**src/rtl/mem_req_ctrl_if.sv**
```systemverilog
// Request/response handshake bundle between a requester (master) and mem_req_ctrl (slave).
// Both directions are valid/ready; the slave holds the response until it is accepted.
interface mem_req_ctrl_if;
   logic        req_valid;
   logic        req_ready;
   logic        req_wr;
   logic [31:0] req_addr;
   logic [3:0]  req_strb;
   logic [31:0] req_wdata;
   logic        resp_valid;
   logic        resp_ready;
   logic [31:0] resp_rdata;
   logic        resp_err;

   modport master (
      output req_valid, req_wr, req_addr, req_strb, req_wdata, resp_ready,
      input  req_ready, resp_valid, resp_rdata, resp_err
   );

   modport slave (
      input  req_valid, req_wr, req_addr, req_strb, req_wdata, resp_ready,
      output req_ready, resp_valid, resp_rdata, resp_err
   );
endinterface

```
**src/rtl/mem_req_ctrl.sv**
```systemverilog
// Single-request load/store controller for ideal_mem; partial stores do read-modify-write.
// Response after 1/2/3 cycles (empty/full-or-load/partial); held until resp_ready. Optional MEM_REQ_CTRL_RANGE_CHECK_EN.
module mem_req_ctrl #(
   parameter int ADDR_WIDTH = 10
) (
   input  logic                  clk,
   input  logic                  rst,
   mem_req_ctrl_if.slave         bus,
   output logic [ADDR_WIDTH-1:0] mem_raddr,
   output logic [ADDR_WIDTH-1:0] mem_waddr,
   output logic                  mem_rden,
   output logic                  mem_wren,
   output logic [31:0]           mem_wdata,
   input  logic [31:0]           mem_rdata
);

   typedef enum logic [1:0] {IDLE, READ, WRITE, RESP} state_t;

   state_t                state;
   state_t                state_nxt;
   logic [ADDR_WIDTH-3:0] widx_q;
   logic                  wr_q;
   logic [3:0]            strb_q;
   logic [31:0]           wdata_q;
   logic [31:0]           rword_q;
   logic                  accept;
   logic                  range_err;
   logic                  addr_unused;

   assign accept = (state == IDLE) && bus.req_valid;

`ifdef MEM_REQ_CTRL_RANGE_CHECK_EN
   logic err_q;

   assign range_err   = |bus.req_addr[31:ADDR_WIDTH];
   assign addr_unused = ^bus.req_addr[1:0];
`else
   // Upper address bits are dropped, so out-of-range addresses alias into the array.
   assign range_err   = 1'b0;
   assign addr_unused = ^{bus.req_addr[31:ADDR_WIDTH], bus.req_addr[1:0]};
`endif

   always_ff @(posedge clk) begin
      if (rst) begin
         state <= IDLE;
      end else begin
         state <= state_nxt;
      end
   end

   always_comb begin
      state_nxt = state;
      case (state)
         IDLE: begin
            if (bus.req_valid) begin
               if (range_err)                  state_nxt = RESP;
               else if (!bus.req_wr)           state_nxt = READ;
               else if (bus.req_strb == 4'hF)  state_nxt = WRITE;
               else if (bus.req_strb == 4'h0)  state_nxt = RESP;
               else                            state_nxt = READ;
            end
         end
         READ:    state_nxt = wr_q ? WRITE : RESP;
         WRITE:   state_nxt = RESP;
         RESP:    if (bus.resp_ready) state_nxt = IDLE;
         default: state_nxt = IDLE;
      endcase
   end

   always_ff @(posedge clk) begin
      if (rst) begin
         widx_q  <= '0;
         wr_q    <= 1'b0;
         strb_q  <= 4'h0;
         wdata_q <= '0;
         rword_q <= '0;
`ifdef MEM_REQ_CTRL_RANGE_CHECK_EN
         err_q   <= 1'b0;
`endif
      end else begin
         if (accept) begin
            widx_q  <= bus.req_addr[ADDR_WIDTH-1:2];
            wr_q    <= bus.req_wr;
            strb_q  <= bus.req_strb;
            wdata_q <= bus.req_wdata;
            rword_q <= '0;
`ifdef MEM_REQ_CTRL_RANGE_CHECK_EN
            err_q   <= range_err;
`endif
         end
         if (state == READ) begin
            rword_q <= mem_rdata;
         end
      end
   end

   always_comb begin
      bus.req_ready  = (state == IDLE) && !rst;
      mem_rden       = (state == READ);
      mem_wren       = (state == WRITE) && !rst;
      bus.resp_valid = (state == RESP);
      bus.resp_rdata = ((state == RESP) && !wr_q) ? rword_q : 32'h0;
`ifdef MEM_REQ_CTRL_RANGE_CHECK_EN
      bus.resp_err   = (state == RESP) && err_q;
`else
      bus.resp_err   = 1'b0;
`endif
   end

   // Unstrobed lanes keep the word fetched in READ.
   always_comb begin
      mem_wdata = 32'h0;
      for (int i = 0; i < 4; i++) begin
         mem_wdata[8*i +: 8] = strb_q[i] ? wdata_q[8*i +: 8] : rword_q[8*i +: 8];
      end
   end

   assign mem_raddr = {2'b00, widx_q};
   assign mem_waddr = {2'b00, widx_q};

endmodule

```
**src/flat_wrapper.sv**
```systemverilog
// flat-port wrapper written by rule: the top's interface ports become plain ports
module mem_req_ctrl_flat 
#(
   parameter int ADDR_WIDTH = 10
)
  (clk, rst, mem_raddr, mem_waddr, mem_rden, mem_wren, mem_wdata, mem_rdata, bus_req_valid, bus_req_wr, bus_req_addr, bus_req_strb, bus_req_wdata, bus_resp_ready, bus_req_ready, bus_resp_valid, bus_resp_rdata, bus_resp_err);
  mem_req_ctrl_if bus_i ();
  input  logic clk;
  input  logic rst;
  output logic [ADDR_WIDTH-1:0] mem_raddr;
  output logic [ADDR_WIDTH-1:0] mem_waddr;
  output logic mem_rden;
  output logic mem_wren;
  output logic [31:0] mem_wdata;
  input  logic [31:0] mem_rdata;
  input wire logic [$bits(bus_i.req_valid)-1:0] bus_req_valid;
  input wire logic [$bits(bus_i.req_wr)-1:0] bus_req_wr;
  input wire logic [$bits(bus_i.req_addr)-1:0] bus_req_addr;
  input wire logic [$bits(bus_i.req_strb)-1:0] bus_req_strb;
  input wire logic [$bits(bus_i.req_wdata)-1:0] bus_req_wdata;
  input wire logic [$bits(bus_i.resp_ready)-1:0] bus_resp_ready;
  output wire logic [$bits(bus_i.req_ready)-1:0] bus_req_ready;
  output wire logic [$bits(bus_i.resp_valid)-1:0] bus_resp_valid;
  output wire logic [$bits(bus_i.resp_rdata)-1:0] bus_resp_rdata;
  output wire logic [$bits(bus_i.resp_err)-1:0] bus_resp_err;
  assign bus_i.req_valid = bus_req_valid;
  assign bus_i.req_wr = bus_req_wr;
  assign bus_i.req_addr = bus_req_addr;
  assign bus_i.req_strb = bus_req_strb;
  assign bus_i.req_wdata = bus_req_wdata;
  assign bus_i.resp_ready = bus_resp_ready;
  assign bus_req_ready = bus_i.req_ready;
  assign bus_resp_valid = bus_i.resp_valid;
  assign bus_resp_rdata = bus_i.resp_rdata;
  assign bus_resp_err = bus_i.resp_err;
  mem_req_ctrl #(.ADDR_WIDTH(ADDR_WIDTH)) u_core (.clk(clk), .rst(rst), .bus(bus_i), .mem_raddr(mem_raddr), .mem_waddr(mem_waddr), .mem_rden(mem_rden), .mem_wren(mem_wren), .mem_wdata(mem_wdata), .mem_rdata(mem_rdata));
endmodule
```
**config.mk**
```make
export PLATFORM = asap7
export DESIGN_NAME = mem_req_ctrl_flat
export DESIGN_NICKNAME = d
export VERILOG_FILES = /design/src/rtl/mem_req_ctrl_if.sv /design/src/rtl/mem_req_ctrl.sv /design/src/flat_wrapper.sv
export SDC_FILE = /design/constraint.sdc
export NUM_CORES = 1
export LEC_CHECK = 0
export ABC_AREA = 1
export ABC_CLOCK_PERIOD_IN_PS = 695
export BUFFER_PORTS_ARGS = -buffer_cell BUFx2_ASAP7_75t_R
export CAP_MARGIN = 20
export CORE_AREA = 1 1 11.7 11.9
export CORNER = WC
export CTS_CLUSTER_SIZE = 10
export DETAILED_ROUTE_END_ITERATION = 16
export DIE_AREA = 0 0 12.7 12.9
export HOLD_SLACK_MARGIN = 8.0
export PLACE_DENSITY = 0.83
export SYNTH_ARGS = -nofsm -noshare
export SYNTH_HDL_FRONTEND = slang
export SYNTH_SLANG_ARGS = --single-unit
```
**constraint.sdc**
```tcl
# times in ps, capacitances in fF
create_clock -name clk -period 695 [get_ports clk]
set_input_delay 104.25 -clock clk [delete_from_list [all_inputs] [get_ports clk]]
set_output_delay 104.25 -clock clk [all_outputs]
set_load 0.5 [all_outputs]
```
==> results.md, run 1 <==
- Count of hold-fix buffers inserted at cts: 0
- Post-route cell area: 70.9 µm²
- Combinational share of power: 0.274
- Final RePlAce weighted congestion: 0.556
- Clock Latency Late Sink: 90 ps
- Slew HR: 0.259
- Count of buffers from port buffering: between 150 and 200
- Core Area: 115 µm²
- Critical Path Max Stage Delay: 132 ps
- CTS buffer count: 9
- Final worst path period need: 601 ps
- Number of setup buffers added after CTS: 0
- Number of nets with antenna violations after detailed routing: 0
- Async set-reset flop share out of synthesis: 0
- Number of H-tree branching levels: 3
- Average vias per placed instance: 6.53
- Die Outline Area: 164 µm²
- Setup Crit Path Kind: reg -> out
- Worst hold path endpoint: u_core.widx_q[4]
- FMAX: 1660 MHz
- Depth of the worst register-to-register path: 5
- Overall fraction of global-route tracks in use: 0.0951
- CTS-repair resized insts: 0
- Wire length reported by the detailed router: 1280 µm
- Reg2reg end: u_core.rword_q[14]
- Horizontal die dimension: 12.7 µm
- Maximum fanout along the worst path: 21
- Place WS: 198 ps
- Sum of M4 wire segment lengths after detailed routing: 158 µm
- Primary FF master, synth: DFFHQNx1
- Final count of hold timing violations: 0
- Reported net switching power: 0.0829 mW
- Leading cell type by number of instances after synthesis: DFFHQNx1
- Clk sink count: 79
- Average cell area after synthesis: ~0.12 µm²
- Setup Total Neg Slack: 0 ps
- Switching Fraction: 0.299
- Top Ports: 194
- Post-DP HPWL: between 900 and 1000 µm
- Launching point of the worst reg2reg path: u_core.state[1]
- First-pass GRT wire length: roughly 2000 µm
- Actual slew at the worst max-slew pin: 237 ps
- Arrival time at the worst endpoint: 497 ps
- Total via count after detailed routing: 4,614
- Synth top area cells: DFFHQNx1, AND3x1, AO21x1
- Placed inst area: 69.3 µm²
- Internal power of the cells: 0.194 mW
- Slowest library cell on the worst path: DFFHQNx1
- Final worst setup slack: a little over 90 ps
- Post-Syn Area: 59.9 µm²
- M3 layer wire length in the routed design: around 570 µm
- Run status: complete, no violations
- Clock-pin slew on the worst setup and hold paths: 36 ps
- Number of register bits inferred by synthesis: 79
- Max Clock Skew: 5.52 ps
- Netlist cell types: 16
- Worst reg-to-reg setup slack: 220 ps
- Required time reported for the critical path endpoint: 591 ps
- Vertical die dimension: about 13 µm
- CP startpoint kind: flip-flop
- Min-Delay Path Depth: 2
- Root Driver: BUFx4
- Synthesis-to-finish area growth: 18.5%
- Power per standard cell area: 3920 nW/µm²
- Share of the core filled with cells: 0.617
- Total of max-cap violations: 0
- Clock share of power: 0.234
- Number of core rows: 40
- Pin count of the biggest net entering global routing: 83
- Class of the worst hold path: in -> reg
- Post-synth top area share: 0.385
- Type of element capturing the critical path: output port
- Share of final-layout standard cells stronger than drive strength 1: 0.443
- Worst ir drop on vdd: 0.00217 V
- Initial standard-cell utilization of the core: 0.521
- Diode insertion count for antenna repair: 0
- Unrepaired setup endpoints after global routing: false
- Remaining global-route overflow: 0
- Ratio of final minimum period to clock period: 0.865
- Total number of nets in the final design: 727
- Clock tree buffer depth: 2
- DR WL/cell: 1.82 µm
- First-pass detailed-route iteration total: 3
- Cells traversed along the worst timing path: NOR2x1, BUFx5, AND3x1, BUFx2
- Seq/Total Area, Yosys: 0.385
- CTS tree: done
- Number of max-slew violations in the final report: 0
- Drt initial violations: 89
- Overall power of the completed layout: roughly 0.28 mW
- Vias in the first global route: between 4,000 and 5,000
- Cell taking the most area after synthesis: DFFHQNx1
- M2 WL: 463 µm
- Number of remaining DRC errors: 0
- Reg power frac: 0.492
- Count of final setup violators: 0
- Synthesized instance count: roughly 500
- Top cells by instance count after synthesis: DFFHQNx1, AND3x1, AO21x1, OA21x2, INVx1
- Pleak: 950 nW
- Hold path startpoint: bus_req_addr[6]
- Yosys warning count: 1
==> how the worst max path moves through the flow <==
stage,from,end,slack [ps],cells after the start
after floorplan,u_core.state[1],bus_resp_rdata[10],322,4
after global placement,u_core.state[0],bus_resp_rdata[25],203,4
after detailed placement,u_core.state[0],bus_resp_rdata[28],198,4
after CTS,u_core.state[0],bus_resp_rdata[28],93,4
after global routing,u_core.state[0],bus_resp_rdata[12],72,4
final,u_core.state[0],bus_resp_rdata[28],94,4
==> metal layers <==
metal  share of wire  global-route usage
M7                 0                   0
M5             0.069              0.0482
M6                 0                   0
M2              0.36               0.194
M3              0.45               0.184
M4              0.12              0.0435
==> registers in the layout (all words and copies together) (netlist names) <==
| name | cells |
|---|---|
| u_core.strb_q | 4 |
| u_core.widx_q | 8 |
| u_core.wr_q | 1 |
| u_core.state | 2 |
| u_core.wdata_q | 32 |
| u_core.rword_q | 32 |
==> placed cells by master, fill, tap and decap left out, types with 9 or more instances in the layout <==
master,n
INVx1,48
BUFx2,168
BUFx4,9
DFFHQNx1,77
AO21x1,64
AOI21x1,41
OA21x2,53
NOR2x1,38
AND2x2,35
AND3x1,67
==> critical path: cells and delay by family, from the launching register on <==
kind	cells	cell delay (ps)
simple gates	2	152
buf+inv	2	119
flops	1	132
==> per-stage QoR <==
stage,hold WS (ps),instances
2_1_floorplan,99.7,500
3_3_place_gp,104,691
3_5_place_dp,105,691
4_1_cts,41.6,707
5_1_grt,37.5,707
6_report,45.3,707
==> power groups by stage <==
stage	Clock, mW	Combinational [mW]	Sequential [mW]
floorplan	0	0.0712	0.134
global placement	0	0.0754	0.141
detailed placement	0	0.0763	0.141
CTS	0.0658	0.0767	0.137
global route	0.0687	0.0807	0.137
finish	0.0649	0.0763	0.137
==> cell type report <==
class / instances / area [µm²]
Tap cell: 80 / 2.33
Clock buffer: 14 / 1.50
Tie cell: 5 / 0.219
Timing Repair Buffer: 168 / 12.3
Clock inverter: 2 / 0.146
Multi-Input combinational cell: 308 / 29.0
Fill cell: 615 / 44.0
Inverter: 51 / 2.36
Sequential cell: 79 / 23.1
==> kinds of logic (layout without fill, tap and decap cells) <==
logic type             after synthesis  after routing  share of synthesized area
AOI/OAI and AO/OA                  159            159                      0.265
and+or+nand+nor                    149            149                      0.219
buffers and inverters              108            235                      0.131
DFF                                 79             79                      0.385
other                                1              5                   0.000730
(Power assumes the default switching activity.)
==> run 2, diff against run 1 <==
--- a/config.mk
+++ b/config.mk
@@ -9,11 +9,11 @@
 export ABC_CLOCK_PERIOD_IN_PS = 695
 export BUFFER_PORTS_ARGS = -buffer_cell BUFx2_ASAP7_75t_R
 export CAP_MARGIN = 20
-export CORE_AREA = 1 1 11.7 11.9
+export CORE_AREA = 2 2 12.7 12.9
 export CORNER = WC
 export CTS_CLUSTER_SIZE = 10
 export DETAILED_ROUTE_END_ITERATION = 16
-export DIE_AREA = 0 0 12.7 12.9
+export DIE_AREA = 0 0 14.7 14.9
 export HOLD_SLACK_MARGIN = 8.0
 export PLACE_DENSITY = 0.83
 export SYNTH_ARGS = -nofsm -noshare
==> results.md, run 2 (synthesis results as in run 1) <==
- Run status: complete, no violations
- Overall power of the completed layout: 0.277 mW (-0.48%)
- Overall fraction of global-route tracks in use: 0.0829 (-0.0123)
- Count of final setup violators: 0 (unchanged)
- Final instance count without filler cells: 705 (-0.28%)
- Leading cell types in the layout, fill and taps excluded: BUFx2, DFFHQNx1, AND3x1
- Wire length reported by the detailed router: 1530 µm (+19%)
- Number of nets with antenna violations after detailed routing: 0 (unchanged)
- Most common cell after layout, fill and taps aside: BUFx2
- Share of final-layout standard cells stronger than drive strength 1: 0.443 (unchanged)
- Actual slew at the worst max-slew pin: 240 ps (+3.26 ps)
- Number of H-tree branching levels: 3 (unchanged)
- Maximum fanout along the worst path: 29 (+38%)
- Horizontal die dimension: 14.7 µm (+16%)
- Required time reported for the critical path endpoint: 591 ps (about the same)
- Final worst path period need: 586 ps (-15.6 ps)
- Clock Latency Late Sink: 90 ps (about the same)
- Number of setup buffers added after CTS: 0 (unchanged)
- Number of remaining DRC errors: 0 (unchanged)
- Unrepaired setup endpoints after global routing: false
- Clock-pin slew on the worst setup and hold paths: 35 ps (-2 ps)
- Max Clock Skew: 5.25 ps (-0.271 ps)
- CTS tree: done
- Remaining global-route overflow: 0 (unchanged)
- Number of buffer and inverter stages on the critical path: 3 (+1)
- Clk sink count: 79 (unchanged)
- Hold WS: 45.8 ps (+0.475 ps)
- Arrival time at the worst endpoint: 482 ps (-16 ps)
- Initial standard-cell utilization of the core: 0.535 (+0.0134)
- Number of placed cells counting well taps: 690 (-0.14%)
- Clock tree buffer depth: 2 (unchanged)
- Number of core rows: 39 (-2.5%)
- Count of hold-fix buffers inserted at cts: 0 (unchanged)
- Type of element capturing the critical path: output port
- Root Driver: BUFx4
- Pin count of the biggest net entering global routing: 83 (unchanged)
- Class of the worst hold path: in -> reg
- Pleak: 947 nW (-0.30%)
- Average vias per placed instance: 6.71 (+2.8%)
- Cell family with the largest share of critical-path delay: buffers and inverters
- Vertical die dimension: 14.9 µm (+16%)
- Total number of nets in the final design: 728 (+0.14%)
- Count of buffers from port buffering: 164 (unchanged)
- Top Ports: 194 (unchanged)
- Critical Path Max Stage Delay: 125 ps (-7 ps)
- First-pass GRT wire length: 2320 µm (+14%)
- CP startpoint kind: flip-flop
- Total via count after detailed routing: 4,728 (+2.5%)
- Worst ir drop on vdd: 0.00171 V (-21%)
- Final RePlAce weighted congestion: 0.556 (about the same)
- Slowest library cell on the worst path: DFFHQNx2
- Setup Total Neg Slack: 0 ps (unchanged)
- Drt initial violations: 105 (+18%)
- Synthesis-to-finish area growth: 18.2%
- DR WL/cell: 2.17 µm (+19%)
- CTS-repair resized insts: 0 (unchanged)
- First-pass detailed-route iteration total: 4 (+1)
- Vias in the first global route: 4,415 (-3.4%)
- Setup Crit Path Kind: reg -> out
- CP most frequent cell: BUFx2
- Final count of hold timing violations: 0 (unchanged)
- Diode insertion count for antenna repair: 0 (unchanged)
- Cells traversed along the worst timing path: BUFx2, INVx1, NAND2x1, NOR2x1, BUFx2
- CTS buffer count: 9 (unchanged)
- Ratio of final minimum period to clock period: 0.843 (-0.0225)
- Core Area: 112 µm² (-2.5%)
- Slew HR: 0.249 (-0.0102)
- Number of max-slew violations in the final report: 0 (unchanged)
- Power per standard cell area: 3910 nW/µm² (-0.27%)
- Die Outline Area: 219 µm² (+34%)
- Total of max-cap violations: 0 (unchanged)
- Largest registers: u_core.rword_q x32, u_core.wdata_q x32, u_core.widx_q x8
- Post-DP HPWL: 1160 µm (+23%)
- FMAX: 1710 MHz (+2.7%)
==> run 2: changes by cell type in the layout (fill, tap and decap cells not counted), sizes merged <==
cell  previous run  this run
BUF            182       184
INV             53        51
==> run 2: worst paths after layout <==
check               startpoint           endpoint  slack, ps  depth (start not counted)
max            u_core.state[1]           mem_wren        109                          5
min            bus_req_addr[4]   u_core.widx_q[2]         46                          2
max reg2reg    u_core.state[1]  u_core.rword_q[2]        191                          5
min reg2reg  u_core.wdata_q[5]  u_core.wdata_q[5]        105                          2
==> run 2: final cells by class <==
cell class / count / area (µm²)
repair buffers: 169 / 12.3
flip-flops and latches: 79 / 23.1
well taps: 78 / 2.27
multi-input cells: 308 / 29.0
clock buffers: 15 / 1.53
tie cells: 5 / 0.219
fillers: 634 / 41.2
inverters: 51 / 2.36
==> run 2: per-stage QoR <==
step           area (µm²)   util  setup WS [ps]
6_report             70.8  0.632            109
3_5_place_dp         69.3  0.618            204
4_1_cts              70.8  0.632            110
2_1_floorplan        60.1      -            322
3_3_place_gp         69.3  0.618            206
5_1_grt              70.8  0.632           83.5
==> run 2: report_power, final <==
part / total [mW] / switching [mW] / leakage (nW) / internal (mW)
Clock: 0.0625 / 0.0332 / 24.8 / 0.0293
Sequential: 0.137 / 0.0132 / 216 / 0.124
Combinational: 0.0765 / 0.0359 / 706 / 0.0399
Total: 0.277 / 0.0823 / 947 / 0.193
==> run 2: routing by layer <==
layer | track usage | vias up | routed length (µm)
M1 | - | 1857 | -
M2 | 0.166 | 2410 | 518
M3 | 0.145 | 369 | 647
M4 | 0.0573 | 92 | 246
M5 | 0.0440 | 0 | 116
M6 | 0 | 0 | 0
M7 | 0 | - | 0
